<file path="config.mk">
export PLATFORM = asap7
export DESIGN_NAME = fdiv_iter
export DESIGN_NICKNAME = d
export VERILOG_FILES = /design/src/rtl/fpu_pkg.sv /design/src/rtl/fdiv_seed_rom.sv /design/src/rtl/fdiv_iter.sv
export SDC_FILE = /design/constraint.sdc
export NUM_CORES = 2
export LEC_CHECK = 0
export ABC_AREA = 1
export BUFFER_PORTS_ARGS = -buffer_cell BUFx2_ASAP7_75t_R
export CAP_MARGIN = 25
export CORE_MARGIN = 0.75
export CORE_UTILIZATION = 40
export CORNER = TC
export DETAILED_ROUTE_END_ITERATION = 10
export GPL_TIMING_DRIVEN = 1
export PLACE_DENSITY = 0.6
export SYNTH_ARGS = -nofsm -noshare
export SYNTH_HDL_FRONTEND = slang
export SYNTH_SLANG_ARGS = --single-unit
</file>
<file path="constraint.sdc">
# times in ps, capacitances in fF
create_clock -name clk -period 1600 [get_ports clk]
set_input_delay 320 -clock clk [delete_from_list [all_inputs] [get_ports clk]]
set_output_delay 320 -clock clk [all_outputs]
set_load 2 [all_outputs]
</file>
<file path="src/rtl/fpu_pkg.sv">
// Shared FPU types and constants: float field layout, IEEE encodings and the
// divider FSM state type.
package fpu_pkg;

  typedef struct packed {
    logic        sign;
    logic [7:0]  exp;
    logic [22:0] man;
  } float_t;

  localparam int unsigned BIAS    = 127;
  localparam logic [7:0]  EXP_INF = 8'hFF;
  localparam logic [31:0] QNAN    = 32'h7FC0_0000;

  typedef enum logic [2:0] {
    IDLE,
    SEED,
    NR,
    MUL,
    NORM,
    DONE
  } fdiv_state_t;

  // Signed infinity and signed zero encodings.
  function automatic logic [31:0] pack_inf(input logic s);
    return {s, EXP_INF, 23'd0};
  endfunction

  function automatic logic [31:0] pack_zero(input logic s);
    return {s, 31'd0};
  endfunction

endpackage

</file>
<file path="src/rtl/fdiv_seed_rom.sv">
// Reciprocal seed table for the iterative divider. Entry i holds the reciprocal
// of the midpoint of mantissa interval i, as a 10-bit fraction (value = entry/1024).
module fdiv_seed_rom #(
  parameter int unsigned SEED_BITS = 8
) (
  input  logic [SEED_BITS-1:0] idx,
  output logic [9:0]           seed
);

  // Midpoint m = (2^(S+1) + 2i + 1) / 2^(S+1); entry = round(1024 / m).
  function automatic logic [9:0] seed_val(input int unsigned i);
    int unsigned den;
    int unsigned num;
    int unsigned v;
    den = (32'd1 << (SEED_BITS + 1)) + 2 * i + 1;
    num = 32'd1 << (SEED_BITS + 11);
    v   = (num + den / 2) / den;
    return v[9:0];
  endfunction

  logic [9:0] rom [2**SEED_BITS];

  // Table contents are constants fixed at elaboration.
  for (genvar i = 0; i < 2**SEED_BITS; i++) begin : g_rom
    assign rom[i] = seed_val(i);
  end

  assign seed = rom[idx];

endmodule

</file>
<file path="src/rtl/fdiv_iter.sv">
// Multi-cycle single-precision divider y = x1 / x2 using a table seed refined by
// Newton-Raphson on one shared 32x32 multiplier, all arithmetic in Q2.30.
// Optional macro FDIV_IEEE_SPECIAL_EN decodes NaN/infinity operands.
module fdiv_iter
  import fpu_pkg::*;
#(
  parameter int unsigned NR_ITER   = 2,
  parameter int unsigned SEED_BITS = 8
) (
  input  logic        clk,
  input  logic        rst,
  input  logic [31:0] x1,
  input  logic [31:0] x2,
  input  logic        valid_i,
  output logic        ready_o,
  output logic [31:0] y,
  output logic        ovf,
  output logic        valid_o,
  input  logic        ready_i
);

  localparam int unsigned NrCyc = 2 * NR_ITER;
  localparam int unsigned CntW  = (NrCyc > 2) ? $clog2(NrCyc) : 1;
  localparam logic [31:0] TwoQ  = 32'h8000_0000;  // 2.0 in Q2.30

  fdiv_state_t state_q, state_d;
  float_t      f1, f2;
  logic        accept;

  logic            sign_q;
  logic [7:0]      e1_q, e2_q;
  logic [23:0]     m1_q, m2_q;
  logic [CntW-1:0] cnt_q;
  logic [31:0]     r_q, t_q, q_q;
  logic [31:0]     y_q;
  logic            ovf_q, valid_q;

  logic [9:0]  seed;
  logic [31:0] mul_a, mul_b, prod_q30;
  logic [63:0] prod;

  logic               shift, rbit, carry;
  logic [23:0]        mant_pre, mant;
  logic [24:0]        mant_rnd;
  logic signed [9:0]  e_res;
  logic [31:0]        res_y, spec_y;
  logic               res_ovf, spec_ovf, spec_hit;
  logic               unused_bits;

  assign f1      = x1;
  assign f2      = x2;
  assign ready_o = (state_q == IDLE);
  assign accept  = valid_i && ready_o;
  assign y       = y_q;
  assign ovf     = ovf_q;
  assign valid_o = valid_q;

  fdiv_seed_rom #(
    .SEED_BITS(SEED_BITS)
  ) u_seed_rom (
    .idx  (m2_q[22 -: SEED_BITS]),
    .seed (seed)
  );

  // Next-state logic for the operation sequence.
  always_comb begin
    state_d = state_q;
    unique case (state_q)
      IDLE: if (accept) state_d = SEED;
      SEED: state_d = NR;
      NR:   if (cnt_q == CntW'(NrCyc - 1)) state_d = MUL;
      MUL:  state_d = NORM;
      NORM: state_d = DONE;
      DONE: if (valid_q && ready_i) state_d = IDLE;
      default: state_d = IDLE;
    endcase
  end

  // State register.
  always_ff @(posedge clk) begin
    if (rst) state_q <= IDLE;
    else     state_q <= state_d;
  end

  // Shared multiplier: m2*r on t-steps, r*t on r-steps, m1*r in MUL.
  always_comb begin
    mul_a = {1'b0, m2_q, 7'd0};
    mul_b = r_q;
    if (state_q == NR && cnt_q[0]) begin
      mul_a = r_q;
      mul_b = t_q;
    end else if (state_q == MUL) begin
      mul_a = {1'b0, m1_q, 7'd0};
    end
  end

  assign prod     = mul_a * mul_b;
  assign prod_q30 = prod[61:30];

  // Operand capture and iteration datapath; contents only matter once written.
  always_ff @(posedge clk) begin
    if (accept) begin
      sign_q <= f1.sign ^ f2.sign;
      e1_q   <= f1.exp;
      e2_q   <= f2.exp;
      m1_q   <= {1'b1, f1.man};
      m2_q   <= {1'b1, f2.man};
    end
    case (state_q)
      SEED: begin
        r_q   <= {2'b00, seed, 20'd0};
        cnt_q <= '0;
      end
      NR: begin
        if (!cnt_q[0]) t_q <= TwoQ - prod_q30;
        else           r_q <= prod_q30;
        cnt_q <= cnt_q + 1'b1;
      end
      MUL: q_q <= prod_q30;
      default: ;
    endcase
  end

  // Normalise q to [1,2), round to nearest, re-normalise on carry.
  always_comb begin
    shift    = ~q_q[30];
    mant_pre = shift ? q_q[29:6] : q_q[30:7];
    rbit     = shift ? q_q[5] : q_q[6];
    mant_rnd = {1'b0, mant_pre} + {24'd0, rbit};
    carry    = mant_rnd[24];
    mant     = carry ? mant_rnd[24:1] : mant_rnd[23:0];
    e_res    = $signed({2'b00, e1_q}) - $signed({2'b00, e2_q}) + $signed(10'(BIAS))
             - $signed({9'd0, shift}) + $signed({9'd0, carry});
  end

`ifdef FDIV_IEEE_SPECIAL_EN
  // NaN/infinity decode; takes priority over the ordinary rules.
  always_comb begin
    spec_hit = 1'b1;
    spec_y   = QNAN;
    spec_ovf = 1'b0;
    if ((e1_q == EXP_INF && |m1_q[22:0]) || (e2_q == EXP_INF && |m2_q[22:0]) ||
        (e1_q == 8'd0 && e2_q == 8'd0) || (e1_q == EXP_INF && e2_q == EXP_INF)) begin
      spec_y = QNAN;
    end else if (e1_q == EXP_INF) begin
      spec_y = pack_inf(sign_q);
    end else if (e2_q == EXP_INF) begin
      spec_y = pack_zero(sign_q);
    end else begin
      spec_hit = 1'b0;
    end
  end
`else
  assign spec_hit = 1'b0;
  assign spec_y   = QNAN;
  assign spec_ovf = 1'b0;
`endif

  // Result selection: special operands, zero divisor/dividend, exponent range.
  always_comb begin
    res_y   = {sign_q, e_res[7:0], mant[22:0]};
    res_ovf = 1'b0;
    if (spec_hit) begin
      res_y   = spec_y;
      res_ovf = spec_ovf;
    end else if (e2_q == 8'd0) begin
      res_y   = pack_inf(sign_q);
      res_ovf = 1'b1;
    end else if (e1_q == 8'd0) begin
      res_y = pack_zero(sign_q);
    end else if (e_res >= 10'sd255) begin
      res_y   = pack_inf(sign_q);
      res_ovf = 1'b1;
    end else if (e_res <= 10'sd0) begin
      res_y = pack_zero(sign_q);
    end
  end

  // Output registers. valid_o follows the result register by one cycle and is
  // held with y/ovf until the consumer takes it.
  always_ff @(posedge clk) begin
    if (rst) begin
      y_q     <= '0;
      ovf_q   <= 1'b0;
      valid_q <= 1'b0;
    end else begin
      if (state_q == NORM) begin
        y_q   <= res_y;
        ovf_q <= res_ovf;
      end
      if (state_q == DONE) begin
        if (!valid_q)     valid_q <= 1'b1;
        else if (ready_i) valid_q <= 1'b0;
      end
    end
  end

  // Product bits outside Q2.30, q's sign bit and below-round bits, and the
  // implied leading one are never needed.
  assign unused_bits = ^{prod[63:62], prod[29:0], q_q[31], q_q[4:0], mant[23]};

endmodule
</file>
After elaboration in Yosys (flattened, before gate mapping)
Memories as Yosys holds them, arrays and structs flattened.
Cells that the tools add are included.
- word-level logic and storage cells: 73
- register bits: 197
- bits in read-only memories: 2560
- memories kept: 1
- input bits: 68
- multiplexer cells: 24
- equal/unequal tests: 10
- add/subtract/negate cells: 7
- magnitude comparators: 3
- multipliers: 1
- reductions and logical operators: 10
- bitwise gates (word level): 4
- memory list (name ; depth ; bits a word ; read ports ; clocked after memory_dff ; write ports ; RTL line ; source):
    (name not given) ; 256 ; 10 ; 1 ; 0 ; 0 ; fdiv_seed_rom.sv:28 ; assign seed = rom[idx];
- operator list (cell ; count):
    2-to-1 mux 31 bit ; 4
    2-to-1 mux 32 bit ; 3
    one-hot mux 32 bit (2 select lines) ; 1
    multiplier 32 x 32 -> 62 bit ; 1
    subtractor 32 bit (first input constant) ; 1
    2-to-1 mux 30 bit ; 1
    adder 24 x 1 -> 25 bit ; 1
    2-to-1 mux 24 bit ; 1
    2-to-1 mux 23 bit ; 1
    2-to-1 mux 10 bit ; 2
    one-hot mux 3 bit (6 select lines) ; 1
    logical NOT 8 bit ; 2
    adder 10 x 2 -> 10 bit ; 1
    adder 9 x 8 -> 10 bit (second input constant) ; 1
    greater-or-equal comparator 10 x 9 -> 1 bit (second input constant) ; 1
    <= comparator 10 x 1 -> 1 bit (second input constant) ; 1
    subtractor 10 x 2 -> 10 bit ; 1
    greater-or-equal comparator 9 bit (second input constant) ; 1
    2-to-1 mux 3 bit ; 3
    NOT 8 -> 9 bit ; 1
    subtractor 8 x 8 -> 9 bit ; 1
    == test 3 x 2 -> 1 bit (second input constant) ; 2
    == test 3 bit (second input constant) ; 2
    2-to-1 mux 1 bit ; 6
    other kinds (13) ; 19

Depth between registers and ports, before layout
- depth in word-level cells: 9
- depth in mapped cells: 48
- depth with buffers taken out: 42

Cells and area by module
From an unflattened synthesis, not the netlist that was laid out.
- cell total of the unflattened synthesis: 6342
- area, all modules: 653.140 um^2
- by module, submodules not included (module ; seq. area each (um^2) ; area each (um^2) ; times used ; cells an instance):
    fdiv_iter ; 55.987 ; 617.142 ; 1 ; 5987
    fdiv_seed_rom ; 0.000 ; 35.998 ; 1 ; 355

Worst setup path before layout
No wires, ideal clock.
- path type: register to register
- start point: register state_q[2]
- end point: register t_q[30]
- slack: 282.8 ps
- data required time: 1579.5 ps
- data arrival time: 1296.8 ps
- cell stages (with the launch flop): 46
- buffers on the path: 6
- cell sequence: DFFHQNx1 > NAND2x2 > NOR3x2 > BUFx6f > BUFx2 > BUFx2 > BUFx2 > BUFx2 > NAND2x1 > OA21x2 > INVx1 > BUFx2 > NAND2x1 > FAx1 > FAx1 > INVx1 > FAx1 > INVx1 > (+10 left out) > NOR2x1 > AND3x1 > AO21x1 > AND2x2 > INVx1 > AOI21x1 > INVx1 > AOI21x1 > NOR3x1 > OAI21x1 > NOR2x2 > NAND2x2 > NOR2x2 > NAND3x1 > NOR2x1 > AOI21x1 > OAI21x1 > NAND2x1
- cells in the longest elaborated chain, start to end: 5
- RTL lines (item ; RTL line ; source):
    start: declaration ; fdiv_iter.sv:26 ; fdiv_state_t state_q, state_d;
    start signal: assignment ; fdiv_iter.sv:82 ; else state_q <= state_d;
    == test 3 x 2 -> 1 bit, on equally long branches ; fdiv_iter.sv:92, fdiv_iter.sv:89, fdiv_iter.sv:109 ;
    2-to-1 mux 30 bit or logical AND 1 bit (tied branches) ; fdiv_iter.sv:92, fdiv_iter.sv:89 ;
    2-to-1 mux 32 bit ; fdiv_iter.sv:89 ; if (state_q == NR && cnt_q[0]) begin
    multiplier 32 x 32 -> 62 bit ; fdiv_iter.sv:97 ; assign prod = mul_a * mul_b;
    subtractor 32 bit ; fdiv_iter.sv:115 ; if (!cnt_q[0]) t_q <= TwoQ - prod_q30;
    end signal: assignment ; fdiv_iter.sv:115 ;
    end: declaration ; fdiv_iter.sv:34 ; logic [31:0] r_q, t_q, q_q;
Several ways; a longest one is shown, not always the timed one.
A chain may end at the register's enable or synchronous reset.

Final worst setup path
Ends and elaborated chain as after synthesis.

==> results.py <==
metrics = {
    "status": {
        "status": "finished with violations",
        "violations": "max-slew violations",
    },
    "logic_synthesis": {
        "seq_area_frac_synth_pct": 8.650,
        "synth_cells": 6249,
        "yosys_warnings": 1,
        "synthFlopType": "DFFHQNx1",
        "ys_types": 46,
        "syn_avg_cell_area_um2": 0.1036,
        "async_flop_share_pct": 0,
        "synth_nets": 7201,
        "synth-seq-cells": 192,
        "syn_area_um2": 647.2,
    },
    "worst_setup_path": {
        "path_buf_inv": 10,
        "cp_common_cell": "INVx1",
        "required_ps": 1666,
        "slowest_delay_ps": 80,
        "r2r_slack_ps": 98,
        "r2r-start": "state_q[2]",
        "rr_worst_depth": 40,
        "crit_family": "simple AND/OR/NAND/NOR gates",
        "crit_fanout": 79,
        "critPathCaptureType": "flip-flop",
        "cpMaxStageDelayCell": "INVx1",
        "cp.arrival_ps": 1569,
        "r2r-end": "t_q[30]",
        "cp-start-kind": "flip-flop",
        "worstSetupPathType": "reg -> reg",
    },
    "routing": {
        "via_count": 46899,
        "ant_nets": 0,
        "m4_length_um": 1875,
        "dr.pass1.iters": 7,
        "m2_length_um": 5910,
        "drc_errors": 0,
        "m3_length_um": 8669,
        "drtIter0Drc": 1120,
        "routedWlPerCell_um": 2.547,
        "drt-total-wl_um": 16750,
        "via_per_inst": 7.131,
    },
    "hold_path": {
        "holdPathEnd": "y[31]",
        "holdPathStages": 1,
        "min-delay-start": "y[31]",
        "holdCritPathClass": "reg -> reg",
    },
    "finish": {
        "multi_input_area_um2": 490.9,
        "syn_to_final_growth_pct": 2.309,
        "nets": 7146,
        "instances_no_fill": 6577,
        "antenna-diode-count": 0,
        "fill_cells": 8510,
        "seq_area_um2": 55.99,
        "drive_above_1_share_pct": 23.43,
        "finalInstanceArea_um2": 662.2,
    },
    "clocking": {
        "cts_buffer_depth": 2,
        "cts.repair.resized": 0,
        "cts_htree_levels": 4,
        "cts_setup_buffers": 0,
        "cts_buffers": 17,
        "insertion_delay_ps": 86,
        "clock_sinks": 192,
        "clk_pin_slew_ps": 15,
        "cts_hold_buf": 0,
        "cts_tree": "done",
        "cts-root-buf": "BUFx8",
    },
    "floorplan": {
        "fp.coreArea_um2": 1605,
        "die_h_um": 41.73,
        "placementRows": 148,
        "start_util_pct": 40.32,
        "die_w_um": 41.73,
        "dieArea_um2": 1741,
        "io_pins": 103,
    },
    "sta": {
        "max-slew-margin-rel_pct": -7.826,
        "worst_pin_slew_ps": 345.0,
        "min_period_over_period_pct": 93.89,
        "finClkSkew_ps": 10.93,
        "setup_viol": 0,
        "rsz0062_at_grt": "false",
        "hold_viol_final": 0,
        "fmax_ghz": 0.6657,
        "setup_tns_ps": 0,
        "timing.hold.ws_ps": 53.13,
        "final-max-slew-violation-count": 55,
        "finalCriticalPeriod_ps": 1502,
    },
    "grt": {
        "grt_use_total_pct": 11.69,
        "grt_pass1_vias": 44544,
        "grt-ovfl-total": 0,
        "grt_max_degree": 107,
        "grt_pass1_wl_um": 25480,
    },
    "placed_design": {
        "place.detailed.hpwl_um": 14140,
        "dpl.cell_count": 6546,
        "portBuffers": 102,
        "gp_congestion": 0.6517,
        "postPlaceCellArea_um2": 654.8,
    },
    "job": {
        "drv_cap": 0,
    },
}
## worst max path at each step
| stage | from | to | cells past startpoint |
|---|---|---|---|
| after floorplan | state_q[2] | t_q[30] | 45 |
| after detailed placement | state_q[2] | t_q[30] | 40 |
| after global placement | state_q[2] | t_q[30] | 40 |
| after CTS | state_q[2] | t_q[30] | 40 |
| after global routing | state_q[2] | t_q[30] | 40 |
| final | state_q[2] | t_q[30] | 40 |
## area by class of cell
class | count | share of cell area [%]
Clock buffer | 20 | 0.9094
Clock inverter | 11 | 0.2070
Tap cell | 371 | 1.634
Multi-Input combinational cell | 3963 | 74.14
Timing Repair Buffer | 205 | 2.633
Sequential cell | 192 | 8.455
Inverter | 1815 | 12.02
## routing by layer
metal  up-vias  part of all wire [%]  GRT usage, %
M1       16176                     -             -
M2       27341                    35         27.64
M3        3149                    52         25.02
M4         227                    11         2.518
M5           6                   1.7         1.331
M6           0                 0.042             0
M7           -                     0             0
## synthesized netlist by cell type (26+ instances only)
cell      count  share of area [%]
OR3x1        40               0.54
AO221x1      26               0.59
XNOR2x2      36               0.89
DFFHQNx1    192                8.7
NAND2x1     448                6.1
INVx1      1804                 12
AO21x1      353                4.8
AND2x2      704                9.5
AND3x1      294                4.0
FAx1        884                 28
XOR2x2      257                6.4
NOR2x1      403                5.4
OAI21x1      94                1.7
BUFx2       272                3.1
AOI21x1      86                1.5
OA211x2      30               0.54
OA21x2      121                1.9
## registers in the layout, summed over array words and instances (netlist names)
register / count
cnt_q: 2
e1_q: 8
e2_q: 8
m1_q: 23
m2_q: 23
ovf: 1
q_q: 26
r_q: 32
sign_q: 1
state_q: 3
t_q: 32
valid_o: 1
y: 32
## placed cells by master, fill, tap and decap left out, types with 87 or more instances in the layout
master,n
XOR2x2,257
OA21x2,121
NAND2x1,448
NOR2x1,403
INVx1,1804
BUFx2,103
BUFx3,87
AND2x2,704
FAx1,884
AO21x1,353
OAI21x1,94
AND3x1,294
DFFHQNx1,192
## kinds of logic (layout without fill, tap and decap cells)
kind of cell    Yosys count  count (layout)  synth area share [%]
buf+inv                2094            2051                 15.50
simple gates           1986            1986                 27.71
fa+ha+maj               888             888                 27.96
compound gates          789             789                 12.73
xor+xnor                300             300                 7.450
flops                   192             192                 8.650
## worst reg2reg max path: cells and delay by family, from the launching register on
kind | cells | stage delay [ps]
adder cells (fa/ha/maj) | 8 | 421
AO/OA/AOI/OAI | 7 | 167
flip-flops | 1 | 69
AND/OR/NAND/NOR | 15 | 521
buffers and inverters | 10 | 311
## per-stage QoR
stage / setup WS [ps] / utilization (%)
finish: 97.83 / 41.25
global route: 42.98 / 41.25
CTS: 130.9 / 41.25
detailed placement: 135.7 / 40.79
global placement: 150.8 / 40.79
floorplan: 282.8 / -
Power is not shown: default switching activity piles up to over one toggle a cycle in this logic, so the estimate is an artifact.
